[src/rtl/db_target_resp_pkg.sv]
// Shared constants, state encoding and helpers for the doorbell/NWR target responder.
package db_target_resp_pkg;

  localparam logic [3:0] FTYPE_DB   = 4'hA;
  localparam logic [3:0] FTYPE_NWR  = 4'h5;
  localparam logic [3:0] TTYPE_NWR  = 4'h4;

  localparam logic [15:0] DB_SELF       = 16'h0101;
  localparam logic [15:0] DB_SELF_OK    = 16'h0100;
  localparam logic [15:0] DB_SELF_BUSY  = 16'h01FF;
  localparam logic [15:0] DB_INTEG      = 16'h0200;
  localparam logic [15:0] DB_INTEG_OK   = 16'h0300;
  localparam logic [15:0] DB_INTEG_BAD  = 16'h03FF;
  localparam logic [15:0] DB_UNKNOWN    = 16'hFFFF;

  typedef enum logic [1:0] {
    IDLE,
    DB_RESP,
    NWR_DATA,
    DISCARD
  } state_t;

  function automatic logic [5:0] sat_inc6(input logic [5:0] v);
    return (v == 6'd63) ? v : v + 6'd1;
  endfunction

endpackage

[src/rtl/db_target_resp.sv]
// Target-side responder: answers doorbells with a single-beat reply and streams
// NWR payload out with the beat count kept for later integrity doorbells.
module db_target_resp
  import db_target_resp_pkg::*;
(
  input  logic        log_clk,
  input  logic        log_rst,
  input  logic [7:0]  src_id,
  input  logic        local_busy,
  input  logic        treq_tvalid_in,
  output logic        treq_tready_o,
  input  logic        treq_tlast_in,
  input  logic [63:0] treq_tdata_in,
  input  logic [7:0]  treq_tkeep_in,
  input  logic [31:0] treq_tuser_in,
  output logic        tresp_tvalid_o,
  input  logic        tresp_tready_in,
  output logic        tresp_tlast_o,
  output logic [63:0] tresp_tdata_o,
  output logic [7:0]  tresp_tkeep_o,
  output logic [31:0] tresp_tuser_o,
  output logic        nwr_valid_o,
  output logic [63:0] nwr_data_o,
  output logic [7:0]  nwr_keep_o,
  output logic        nwr_last_o,
  output logic [33:0] nwr_addr_o,
  output logic        integ_pulse_o
);

  state_t      state;
  logic [5:0]  beat_cnt;
  logic [5:0]  last_cnt;
  logic [7:0]  nwr_size;
  logic        db_tlast;

  logic [7:0]  h_tid;
  logic [3:0]  h_ftype;
  logic [3:0]  h_ttype;
  logic [1:0]  h_prio;
  logic [1:0]  prio_next;
  logic [7:0]  h_size;
  logic [33:0] h_addr;
  logic [15:0] h_info;
  logic [15:0] info_next;
  logic [5:0]  want_cnt;
  logic [5:0]  cnt_next;
  logic        is_integ;
  logic        unused_bits;

  assign h_tid     = treq_tdata_in[63:56];
  assign h_ftype   = treq_tdata_in[55:52];
  assign h_ttype   = treq_tdata_in[51:48];
  assign h_prio    = treq_tdata_in[46:45];
  assign h_size    = treq_tdata_in[43:36];
  assign h_addr    = treq_tdata_in[33:0];
  assign h_info    = treq_tdata_in[31:16];
  assign prio_next = h_prio + 2'd1;
  assign want_cnt  = {1'b0, nwr_size[7:3]} + 6'd1;
  assign cnt_next  = sat_inc6(beat_cnt);
  assign is_integ  = (h_info[15:1] == DB_INTEG[15:1]);

  assign unused_bits = ^{treq_tuser_in[15:0], treq_tdata_in[47], treq_tdata_in[44],
                         treq_tdata_in[35:34], nwr_size[2:0]};

  assign treq_tready_o = (state != DB_RESP);
  assign tresp_tlast_o = tresp_tvalid_o;
  assign tresp_tkeep_o = {8{tresp_tvalid_o}};

  // Integrity check compares against the most recently completed NWR.
  always_comb begin
    info_next = DB_UNKNOWN;
    if (h_info == DB_SELF)
      info_next = local_busy ? DB_SELF_BUSY : DB_SELF_OK;
    else if (is_integ)
      info_next = (last_cnt == want_cnt && nwr_addr_o[20] == h_info[0])
                  ? (DB_INTEG_OK | {15'h0, h_info[0]}) : DB_INTEG_BAD;
  end

  always_ff @(posedge log_clk or posedge log_rst) begin
    if (log_rst) begin
      state          <= IDLE;
      beat_cnt       <= '0;
      last_cnt       <= '0;
      nwr_size       <= '0;
      db_tlast       <= 1'b0;
      tresp_tvalid_o <= 1'b0;
      tresp_tdata_o  <= '0;
      tresp_tuser_o  <= '0;
      nwr_valid_o    <= 1'b0;
      nwr_data_o     <= '0;
      nwr_keep_o     <= '0;
      nwr_last_o     <= 1'b0;
      nwr_addr_o     <= '0;
      integ_pulse_o  <= 1'b0;
    end else begin
      nwr_valid_o   <= 1'b0;
      integ_pulse_o <= 1'b0;
      case (state)
        IDLE: begin
          if (treq_tvalid_in) begin
            if (h_ftype == FTYPE_DB) begin
              state          <= DB_RESP;
              db_tlast       <= treq_tlast_in;
              tresp_tvalid_o <= 1'b1;
              tresp_tdata_o  <= {h_tid, FTYPE_DB, 4'h0, 1'b0, prio_next, 1'b0,
                                 12'h0, info_next, 16'h0};
              tresp_tuser_o  <= {8'h0, src_id, treq_tuser_in[31:16]};
              integ_pulse_o  <= is_integ;
            end else if (h_ftype == FTYPE_NWR && h_ttype == TTYPE_NWR) begin
              nwr_addr_o <= h_addr;
              nwr_size   <= h_size;
              beat_cnt   <= '0;
              // Payload-less or busy-dropped writes still count as "completed" with 0 beats.
              if (treq_tlast_in || local_busy)
                last_cnt <= '0;
              if (!treq_tlast_in)
                state <= local_busy ? DISCARD : NWR_DATA;
            end else if (!treq_tlast_in) begin
              state <= DISCARD;
            end
          end
        end
        NWR_DATA: begin
          if (treq_tvalid_in) begin
            nwr_valid_o <= 1'b1;
            nwr_data_o  <= treq_tdata_in;
            nwr_keep_o  <= treq_tkeep_in;
            nwr_last_o  <= treq_tlast_in;
            beat_cnt    <= cnt_next;
            if (treq_tlast_in) begin
              last_cnt <= cnt_next;
              state    <= IDLE;
            end
          end
        end
        DISCARD: begin
          if (treq_tvalid_in && treq_tlast_in)
            state <= IDLE;
        end
        DB_RESP: begin
          if (tresp_tready_in) begin
            tresp_tvalid_o <= 1'b0;
            state          <= db_tlast ? IDLE : DISCARD;
          end
        end
        default: state <= IDLE;
      endcase
    end
  end

endmodule
[config.mk]
export PLATFORM = ihp-sg13g2
export DESIGN_NAME = db_target_resp
export DESIGN_NICKNAME = d
export VERILOG_FILES = /design/src/rtl/db_target_resp_pkg.sv /design/src/rtl/db_target_resp.sv
export SDC_FILE = /design/constraint.sdc
export NUM_CORES = 1
export LEC_CHECK = 0
export BUFFER_PORTS_ARGS = -buffer_cell sg13g2_buf_1
export CAP_MARGIN = 15
export CORE_AREA = 18 18 248 251
export DETAILED_ROUTE_END_ITERATION = 8
export DIE_AREA = 0 0 266 269
export GPL_ROUTABILITY_DRIVEN = 0
export PLACE_DENSITY = 0.51
export SLEW_MARGIN = 20
export SYNTH_ARGS = -nofsm -noshare
export SYNTH_HDL_FRONTEND = slang
export SYNTH_SLANG_ARGS = --single-unit
[constraint.sdc]
create_clock -name log_clk -period 10.8 [get_ports log_clk]
set_input_delay 1.62 -clock log_clk [delete_from_list [all_inputs] [get_ports log_clk]]
set_output_delay 1.62 -clock log_clk [all_outputs]
set_load 0.01 [all_outputs]
==> results of run 1 <==
## metal layers
metal   global-route usage [%]  vias to the layer above  share of wire (%)  wire length [um]
Metal5                       0                        -                  0                 0
Metal4                       0                        0               0.49               147
Metal1                       -                     2581                  -                 -
Metal3                    8.77                       14                 45             13600
Metal2                    13.2                     2214                 54             16400
## flip-flops by register name, summed over array words and instances, names as in the netlist
signal         count
db_tlast           1
tresp_tdata_o     15
nwr_data_o        64
tresp_tlast_o      1
integ_pulse_o      1
nwr_size           5
state              2
nwr_addr_o        34
beat_cnt           6
last_cnt           6
nwr_last_o         1
tresp_tuser_o     24
nwr_valid_o        1
nwr_keep_o         8
## worst paths after layout
kind / startpoint / endpoint / slack, ps / cells after the start
max: treq_tdata_in[55] / tresp_tuser_o[4] / 7610 / 8
max reg2reg: state[1] / tresp_tuser_o[4] / 8680 / 7
min: db_tlast / db_tlast / 300 / 2
min in group asynchronous: log_rst / nwr_keep_o[3] / 1510 / 2
min reg2reg: db_tlast / db_tlast / 300 / 2
max in group asynchronous: log_rst / nwr_data_o[9] / 8130 / 7
## worst max-delay path: stages
cell and delay (ps):
buf_1 80, nand2_1 90, nor4_1 460, buf_1 280, buf_1 240, buf_1 210
buf_1 250, mux2_1 210
## cell type report
type,instances,area (sq um)
Clock inverter,9,49.0
Sequential cell,169,8280
Tie cell,44,319
Timing Repair Buffer,325,2360
Inverter,9,50.8
Multi-Input combinational cell,277,3960
Clock buffer,49,1500
Fill cell,3427,36400
## cell families (layout without fill, tap and decap cells)
logic type / after synthesis / in the layout
XOR/XNOR: 6 / 6
AO/OA/AOI/OAI: 40 / 40
AND/OR/NAND/NOR: 81 / 81
flip-flops: 169 / 169
buffers and inverters: 95 / 392
multiplexers: 150 / 150
other: 1 / 44
## placed cells by master (no fill, tap or decap), drive strengths merged, types with 4 or more instances in the layout
master	count
dfrbpq	169
inv	18
o21ai	18
a21oi	16
or2	4
buf	374
mux2	150
and2	8
nand3	5
nor4	6
nor2	14
nor2b	6
nand2	12
nand2b	13
xnor2	4
tielo	44
## report_power, final
part	switching, mW	internal (mW)
clock	0.216	0.442
combinational	0.218	0.227
sequential	0.0802	1.15
total	0.514	1.82
## synthesized netlist by cell type, drive strengths merged, types with 3 or more instances
library cell	number
buf	86
mux2	150
and2	8
nor2b	6
nor4	6
nand2	12
inv	9
o21ai	18
a22oi	3
dfrbpq	169
nand2b	13
a21oi	16
nor2	14
nor3	3
nand3	5
xnor2	4
or2	4
## through the flow
stage | power (mW) | setup slack (ps) | instances
CTS | 2.37 | 7550 | 882
global route | 2.45 | 7380 | 882
global placement | 1.70 | 7140 | 824
floorplan | 1.51 | 6100 | 585
detailed placement | 1.70 | 7150 | 824
finish | 2.34 | 7610 | 882
==> run_results.csv, run 1 <==
group,metric,value,unit
synth,synth.distinct_cells,37,
floorplan,taps,0,
pwr,cellLeakagePower,2380,nW
finish,utilization,31.2,%
clocking,h-tree-depth,5,
sta,setup_viol,0,
synth,yosys.area_share.simple,5.92,%
sta,setup_tns,0,ps
placement,port_buffers,273,
routing,num_vias,4809,
placement,place_area,15000,sq um
synth,synth-xor-area-share,0.667,%
synth,synth_ff_type,"dfrbpq_1",
clocking,cts-buffers-inserted,49,
pwr,power.density,141,nW/um^2
synth,synthesis.area,13000,sq um
critical_path,worstSetupPathType,"in -> reg",
routing,avgViaCountPerCell,5.45,
finish,area_growth_syn_to_layout,26.6,%
clocking,clock_latency,370,ps
synth,ys_top_cells_by_area,"dfrbpq_1, mux2_1, buf_1, o21ai_1, a21oi_1",
global_route,grt-ovfl-total,0,
critical_path,start_kind,"input port",
floorplan,core_area,52900,sq um
clocking,cts_tree,"built",
synth,synth-compound-area-share,2.92,%
clocking,clockBufferDepth,3,
critical_path,worstPathRequired,11050,ps
finish,antennaDiodeCount,0,
floorplan,die-width,266,um
synth,avgSynthCellArea,24.1,sq um
sta,hold_ws,301,ps
critical_path,critPathCaptureType,"flip-flop",
outcome,status,"complete, but fails checks",
finish,final_layout_size_suffix_gt1_share,6.46,%
floorplan,ios,334,
floorplan,die-area,71600,sq um
run,max_cap_viol_count,0,
routing,wirelength,30100,um
routing,wl_per_cell,34.1,um
routing,first_iter_violations,168,
clocking,cts_sinks,169,
clocking,hold_buffers,0,
clocking,cts_root_buffer,"buf_8",
critical_path,worstPathArrival,3440,ps
finish,final_nets,993,
sta,period_share,29.5,%
global_route,grt_antenna_before_repair,0,
sta,fin_skew,8.47,ps
routing,ant_nets,0,
pwr,vdd_drop_max,0.000831,V
sta,hold_viol_final,0,
clocking,post-cts-setup-buffers,0,
floorplan,die_h,269,um
synth,syn_inst,542,
global_route,track_usage,5.39,%
clocking,cts.repair.resized,0,
global_route,grt_pass1_wl,43300,um
floorplan,rows,61,
synth,yosys_register_bits,169,
sta,max_freq,313,MHz
sta,drv_fanout,1,
synth,synth_mux_area_share,20.9,%
clocking,clk_pin_slew,30,ps
critical_path,critPathMaxFanout,8,
sta,min_period,3190,ps
synth,synth_seq_area_share,63.4,%
routing,drtPass1Iterations,4,
routing,drc,0,
placement,dpl.hpwl,24100,um
min_path,hold_class,"reg -> reg",
sta,rsz0062_at_grt,"no",
global_route,grt_pass1_vias,5480,
synth,yosys_warnings,1,
floorplan,start_util,24.7,%
synth,synth_top_area_share,63.4,%
sta,finalMaxSlewViolations,0,
global_route,grt_max_degree,17,
sta,worst_pin_slew,522,ps
outcome,violations,"fanout limit",
synth,synth_top_area_cell,"dfrbpq_1",
finish,fin_area,16500,sq um
synth,synth_comb_area_leader,"multiplexers",
sta,relSlewSlack,79.2,%
No activity file was read; power rests on OpenSTA's default activity.
==> run 2: changes to the inputs <==
--- a/config.mk
+++ b/config.mk
@@ -5,13 +5,14 @@
 export SDC_FILE = /design/constraint.sdc
 export NUM_CORES = 1
 export LEC_CHECK = 0
+export ABC_AREA = 1
 export BUFFER_PORTS_ARGS = -buffer_cell sg13g2_buf_1
 export CAP_MARGIN = 15
-export CORE_AREA = 18 18 248 251
+export CORE_AREA = 18 18 250 253
 export DETAILED_ROUTE_END_ITERATION = 8
-export DIE_AREA = 0 0 266 269
+export DIE_AREA = 0 0 268 271
 export GPL_ROUTABILITY_DRIVEN = 0
-export PLACE_DENSITY = 0.51
+export PLACE_DENSITY = 0.53
 export SLEW_MARGIN = 20
 export SYNTH_ARGS = -nofsm -noshare
 export SYNTH_HDL_FRONTEND = slang
==> constraint.sdc (replaced) <==
create_clock -name log_clk -period 2.6 [get_ports log_clk]
set_input_delay 0.39 -clock log_clk [delete_from_list [all_inputs] [get_ports log_clk]]
set_output_delay 0.39 -clock log_clk [all_outputs]
set_load 0.01 [all_outputs]
==> run_results.csv, run 2 <==
group,metric,value,unit
clocking,clockBufferDepth,3,
floorplan,die-area,72600,sq um
clocking,cts-buffers-inserted,49,
finish,regMostFlops,"nwr_data_o",
critical_path,worstPathArrival,1770,ps
sta,finalMaxSlewViolations,0,
critical_path,r2r_end,"nwr_data_o[30]",
pwr,vdd_drop_max,0.00629,V
floorplan,core_area,53300,sq um
sta,period_share,58.5,%
placement,dpl.hpwl,25400,um
critical_path,worstSetupPathType,"reg -> reg",
global_route,grt_antenna_before_repair,0,
finish,nFillCells,3511,
sta,rsz0062_at_grt,"no",
routing,drc,0,
synth,yosys_warnings,1,
global_route,grt_pass1_vias,6239,
synth,avgSynthCellArea,18.6,sq um
floorplan,die_h,271,um
global_route,grt_pass1_wl,46500,um
finish,top_regs,"nwr_data_o: 64 flops, nwr_addr_o: 34 flops, tresp_tuser_o: 24 flops",
critical_path,worst_r2r_startpoint,"state[1]",
synth,synth.distinct_cells,26,
floorplan,die-width,268,um
sta,max_freq,657,MHz
sta,fin_skew,8.31,ps
clocking,h-tree-depth,5,
finish,area_growth_syn_to_layout,26.1,%
min_path,min_path_cells,3,
finish,final_nets,1170,
placement,dp_cells,1001,
critical_path,start_kind,"flip-flop",
synth,synth_ff_type,"dfrbpq_1",
placement,port_buffers,273,
clocking,clock_latency,380,ps
pwr,power.switching,2.22,mW
global_route,track_usage,5.64,%
pwr,p_comb_share,18.5,%
pwr,cellLeakagePower,2380,nW
floorplan,ios,334,
critical_path,critPathMaxFanout,8,
outcome,status,"complete, but fails checks",
min_path,hold_class,"in -> reg",
finish,regArea,8280,sq um
global_route,grt-ovfl-total,0,
routing,ant_nets,0,
routing,first_iter_violations,176,
synth,ys_top_cells_by_count,"dfrbpq_1, nand2_1, inv_1, o21ai_1, nor2_1",
synth,synth_top_area_share,62.4,%
synth,yosys_register_bits,169,
critical_path,reg2reg_depth,9,
sta,worst_pin_slew,316,ps
routing,num_vias,5573,
finish,largest_reg_flops,64,
critical_path,critPathCaptureType,"flip-flop",
finish,final_common_cell,"buf_1",
finish,final_cell_count_no_fill,1059,
routing,avgViaCountPerCell,5.26,
pwr,power.density,574,nW/um^2
floorplan,rows,61,
synth,synthesis.area,13300,sq um
sta,setup_tns,0,ps
routing,wl_per_cell,29.7,um
pwr,pwr-share-seq,53.1,%
sta,hold_ws,189,ps
finish,final_cell_mix,"buf_1, dfrbpq_1, nand2_1, inv_1, o21ai_1",
sta,drv_fanout,1,
sta,relSlewSlack,87.4,%
outcome,violations,"fanout limit",
critical_path,path_common_cell,"buf_1",
critical_path,worstPathRequired,2850,ps
sta,setup_viol,0,
critical_path,worstPathCellList,"inv_1 -> nor2_2 -> inv_2 -> nor2_2 -> buf_1 -> buf_1 -> buf_1 -> nor2_1 -> a21oi_1",
sta,setup_ws,1080,ps
finish,antennaDiodeCount,0,
critical_path,max_stage_delay,240,ps
clocking,hold_buffers,0,
placement,pre_cts_ws,789,ps
clocking,clk_pin_slew,30,ps
finish,final_layout_size_suffix_gt1_share,6.70,%
routing,drtPass1Iterations,4,
synth,synth_seq_area_share,62.4,%
min_path,whs_endpoint,"nwr_data_o[56]",
sta,min_period,1520,ps
sta,hold_viol_final,0,
placement,place_area,15200,sq um
critical_path,slowest_stage,"dfrbpq_1",
finish,multiInputGateArea,3650,sq um
min_path,min_from,"treq_tdata_in[56]",
finish,fin_area,16700,sq um
synth,ys_top_cells_by_area,"dfrbpq_1, mux2_1, o21ai_1, nand2_1, a21oi_1",
clocking,cts_tree,"built",
clocking,cts_sinks,169,
routing,wirelength,31500,um
pwr,clkPwrFrac,28.4,%
synth,syn_inst,711,
pwr,internal-power,7.37,mW
run,max_cap_viol_count,0,
pwr,switching_share,23.1,%
synth,synth_most_common_cell,"dfrbpq_1",
critical_path,r2r_setup_slack,1080,ps
global_route,grt_max_degree,17,
clocking,cts.repair.resized,0,
synth,synth_top_area_cell,"dfrbpq_1",
clocking,post-cts-setup-buffers,0,
floorplan,start_util,24.9,%
clocking,cts_root_buffer,"buf_8",
floorplan,taps,0,
-- run 2: cell types whose count changed after synthesis, sizes merged, moves of 5 or more --
cell and delta:
inv +64, nor2b -5, and2 -8, nor2 +60, buf +11, o21ai +52, nand2b -10, a21oi +48
mux2 -102, nand2 +72
-- run 2: final cells by class --
cell class	instances	share of cell area (%)
Clock buffer	49	9.00
Clock inverter	9	0.293
Inverter	73	2.44
Multi-Input combinational cell	371	21.9
Sequential cell	169	49.5
Tie cell	44	1.91
Timing Repair Buffer	344	15.0
-- run 2: worst max-delay path by stage --
stage                       from              to  slack [ps]  depth (start not counted)
6_report                state[1]  nwr_data_o[30]        1080                          9
4_1_cts                 state[1]  nwr_data_o[21]        1020                          9
3_3_place_gp   treq_tdata_in[55]   nwr_addr_o[9]         810                          8
3_5_place_dp   treq_tdata_in[55]   nwr_addr_o[8]         790                          8
5_1_grt                 state[1]  nwr_data_o[28]         910                          9
2_1_floorplan            log_rst     beat_cnt[0]         540                          1
-- run 2: power by group through the flow --
| stage | Sequential [mW] | Clock [mW] | Combinational [mW] |
|---|---|---|---|
| after floorplan | 5.26 | 0 | 0.884 |
| after global placement | 5.12 | 0 | 1.81 |
| after detailed placement | 5.13 | 0 | 1.82 |
| after CTS | 5.11 | 2.77 | 1.83 |
| after global routing | 5.18 | 2.90 | 2.00 |
| final | 5.10 | 2.72 | 1.78 |
-- run 2: critical path, delay by kind of cell (launching register included) --
kind | cells | cell delay [ps]
compound gates | 1 | 70
flops | 1 | 240
simple gates | 3 | 330
buf+inv | 5 | 760
-- run 2: metrics by stage --
step / power [mW] / util, %
global route: 10.1 / 31.3
floorplan: 6.14 / -
global placement: 6.93 / 28.4
detailed placement: 6.95 / 28.4
CTS: 9.70 / 31.3
finish: 9.59 / 31.3
-- run 2: kinds of logic (layout without fill, tap and decap cells) --
| logic type | after synthesis | count (layout) | share of synthesized area, % |
|---|---|---|---|
| other | 1 | 44 | 0.0547 |
| buffers and inverters | 170 | 475 | 9.96 |
| xor gates and xnor gates | 8 | 8 | 0.876 |
| and+or+nand+nor | 180 | 180 | 10.8 |
| DFF | 169 | 169 | 62.4 |
| AOI/OAI and AO/OA | 135 | 135 | 9.33 |
| muxes | 48 | 48 | 6.57 |
-- run 2: routing by layer --
metal | wire [um] | global-route usage, % | vias up
Metal1 | - | - | 3006
Metal2 | 16500 | 13.3 | 2545
Metal3 | 14900 | 9.66 | 22
Metal4 | 77 | 0 | 0
Metal5 | 0 | 0 | -
==> run 3: changes to the inputs <==
==> constraint.sdc (replaced) <==
create_clock -name log_clk -period 1.25 [get_ports log_clk]
set_input_delay 0.1875 -clock log_clk [delete_from_list [all_inputs] [get_ports log_clk]]
set_output_delay 0.1875 -clock log_clk [all_outputs]
set_load 0.01 [all_outputs]
==> run_results.csv, run 3 (synthesis gave the netlist of run 2 again) <==
group,metric,value,unit
pwr,switching_share,23.1,%
sta,min_period,1200,ps
critical_path,cpLargestDelayFamily,"buffers and inverters",
min_path,whs_endpoint,"nwr_data_o[7]",
finish,final_layout_size_suffix_gt1_share,9.72,%
floorplan,rows,61,
clocking,cts_tree,"built",
sta,setup_viol,0,
finish,top_regs,"nwr_data_o: 64 flops, nwr_addr_o: 34 flops, tresp_tuser_o: 24 flops",
clocking,cts-buffers-inserted,49,
critical_path,worstSetupStartpoint,"state[1]",
pwr,finalPower,20.3,mW
sta,period_share,95.9,%
global_route,grt_pass1_wl,48300,um
critical_path,reg2reg_depth,7,
sta,hold_ws,14.6,ps
critical_path,cp_num_buf_inv,4,
outcome,violations,"fanout limit",
routing,top_layer,"Metal4",
finish,final_nets,1273,
sta,relSlewSlack,90.8,%
global_route,track_usage,5.89,%
clocking,cts_sinks,169,
clocking,clock_latency,370,ps
floorplan,taps,0,
sta,hold_viol_final,0,
critical_path,r2r_setup_slack,50,ps
finish,final_cell_count_no_fill,1162,
pwr,p_comb_share,19.9,%
min_path,hold_class,"in -> reg",
routing,wl_metal4,233,um
routing,drt-metal2-wl,17700,um
routing,drc,0,
critical_path,critPathMaxFanout,8,
clocking,h-tree-depth,5,
finish,regArea,8280,sq um
sta,setup_ws,51.7,ps
critical_path,worstPathCellList,"inv_1 -> nor2_2 -> inv_2 -> nor2_2 -> buf_2 -> buf_2 -> mux2_1",
pwr,clkPwrFrac,27.8,%
critical_path,r2r_end,"nwr_keep_o[6]",
critical_path,critPathCaptureType,"flip-flop",
pwr,power.density,1100,nW/um^2
finish,multiInputGateArea,3650,sq um
finish,nFillCells,3403,
clocking,clockBufferDepth,3,
critical_path,start_kind,"flip-flop",
routing,wl_metal3,15200,um
placement,dpl.hpwl,26000,um
min_path,min_path_cells,3,
global_route,grt_max_degree,17,
floorplan,core_area,53300,sq um
routing,num_vias,5937,
critical_path,worstPathArrival,1450,ps
sta,finalMaxSlewViolations,0,
finish,final_common_cell,"buf_1",
critical_path,worstSetupPathType,"reg -> reg",
finish,regMostFlops,"nwr_data_o",
routing,first_iter_violations,171,
finish,largest_reg_flops,64,
outcome,status,"complete, but fails checks",
clocking,cts_root_buffer,"buf_8",
pwr,cellLeakagePower,2310,nW
pwr,pwr-share-seq,52.3,%
global_route,grt_antenna_before_repair,0,
clocking,clk_pin_slew,30,ps
global_route,grt_pass1_vias,6556,
floorplan,ios,334,
critical_path,slowest_stage,"dfrbpq_1",
floorplan,die-area,72600,sq um
min_path,min_from,"treq_tdata_in[7]",
routing,wirelength,33200,um
finish,antennaDiodeCount,0,
floorplan,start_util,24.9,%
critical_path,max_stage_delay,240,ps
sta,rsz0062_at_grt,"yes",
finish,area_growth_syn_to_layout,39.2,%
sta,drv_fanout,1,
placement,port_buffers,273,
placement,pre_cts_ws,-5.75,ps
sta,max_freq,834,MHz
routing,wl_per_cell,28.5,um
finish,final_cell_mix,"buf_1, dfrbpq_1, nand2_1, inv_1, dlygate4sd3_1",
critical_path,worst_r2r_startpoint,"state[1]",
floorplan,die-width,268,um
pwr,power.switching,4.69,mW
sta,worst_pin_slew,231,ps
critical_path,worstPathRequired,1500,ps
global_route,grt-ovfl-total,0,
routing,drtPass1Iterations,6,
routing,ant_nets,0,
routing,avgViaCountPerCell,5.11,
sta,fin_skew,8.66,ps
floorplan,die_h,271,um
pwr,internal-power,15.6,mW
run,max_cap_viol_count,0,
placement,dp_cells,1025,
pwr,vdd_drop_max,0.00843,V
[run 3: cell count changes in the layout (fill, tap and decap cells not counted)]
cell	change
buf_8	+12
inv_4	+1
inv_2	-1
buf_16	+1
buf_2	+23
dlygate4sd3_1	+74
buf_4	+6
buf_1	-13
[run 3: area by class of cell]
cell class | count | area share, %
Sequential cell | 169 | 44.9
Tie cell | 44 | 1.73
Inverter | 73 | 2.23
Multi-Input combinational cell | 371 | 19.8
Clock inverter | 9 | 0.265
Timing Repair Buffer | 447 | 23.0
Clock buffer | 49 | 8.15
[run 3: routing by layer]
layer   vias to the layer above  global-route usage (%)
Metal3                       26                    9.94
Metal5                        -                       0
Metal2                     2692                    14.0
Metal1                     3219                       -
Metal4                        0                  0.0896
[run 3: stage by stage]
stage / TNS (ps) / utilization [%] / cell area, sq um
after CTS: 0 / 34.4 / 18400
after global routing: -279 / 34.6 / 18500
after global placement: 0 / 29.3 / 15700
after floorplan: 0 / - / 13600
after detailed placement: -7.44 / 29.3 / 15700
final: 0 / 34.6 / 18500
[run 3: repair_timing]
action / in CTS / in global routing
setup endpoints to repair: 0 / 50
hold buffers: 71 / 3
resized for setup: 0 / 3
setup buffers: 0 / 5
hold endpoints to repair: 88 / 3
[run 3: worst register-to-register path, delay by kind of cell (launching register included)]
family	cells	stage delay (ps)
muxes	1	190
buffers and inverters	4	470
and+or+nand+nor	2	170
DFF	1	240
[run 3: power groups by stage]
stage               Clock (mW)  Sequential [mW]  Combinational (mW)
floorplan                    0             10.9                1.84
global placement             0             10.7                3.92
detailed placement           0             10.7                3.96
CTS                       5.75             10.6                4.11
global route              6.01             10.8                4.52
finish                    5.64             10.6                4.05
[run 3: worst max path at each step]
stage                     slack (ps)                end  cells past startpoint
after global routing             -30     nwr_data_o[18]                      9
after floorplan                  120        beat_cnt[0]                      1
after global placement             9  tresp_tdata_o[23]                      9
after detailed placement          -6      nwr_addr_o[6]                      9
final                             50      nwr_keep_o[6]                      7
after CTS                         20     nwr_addr_o[32]                     10
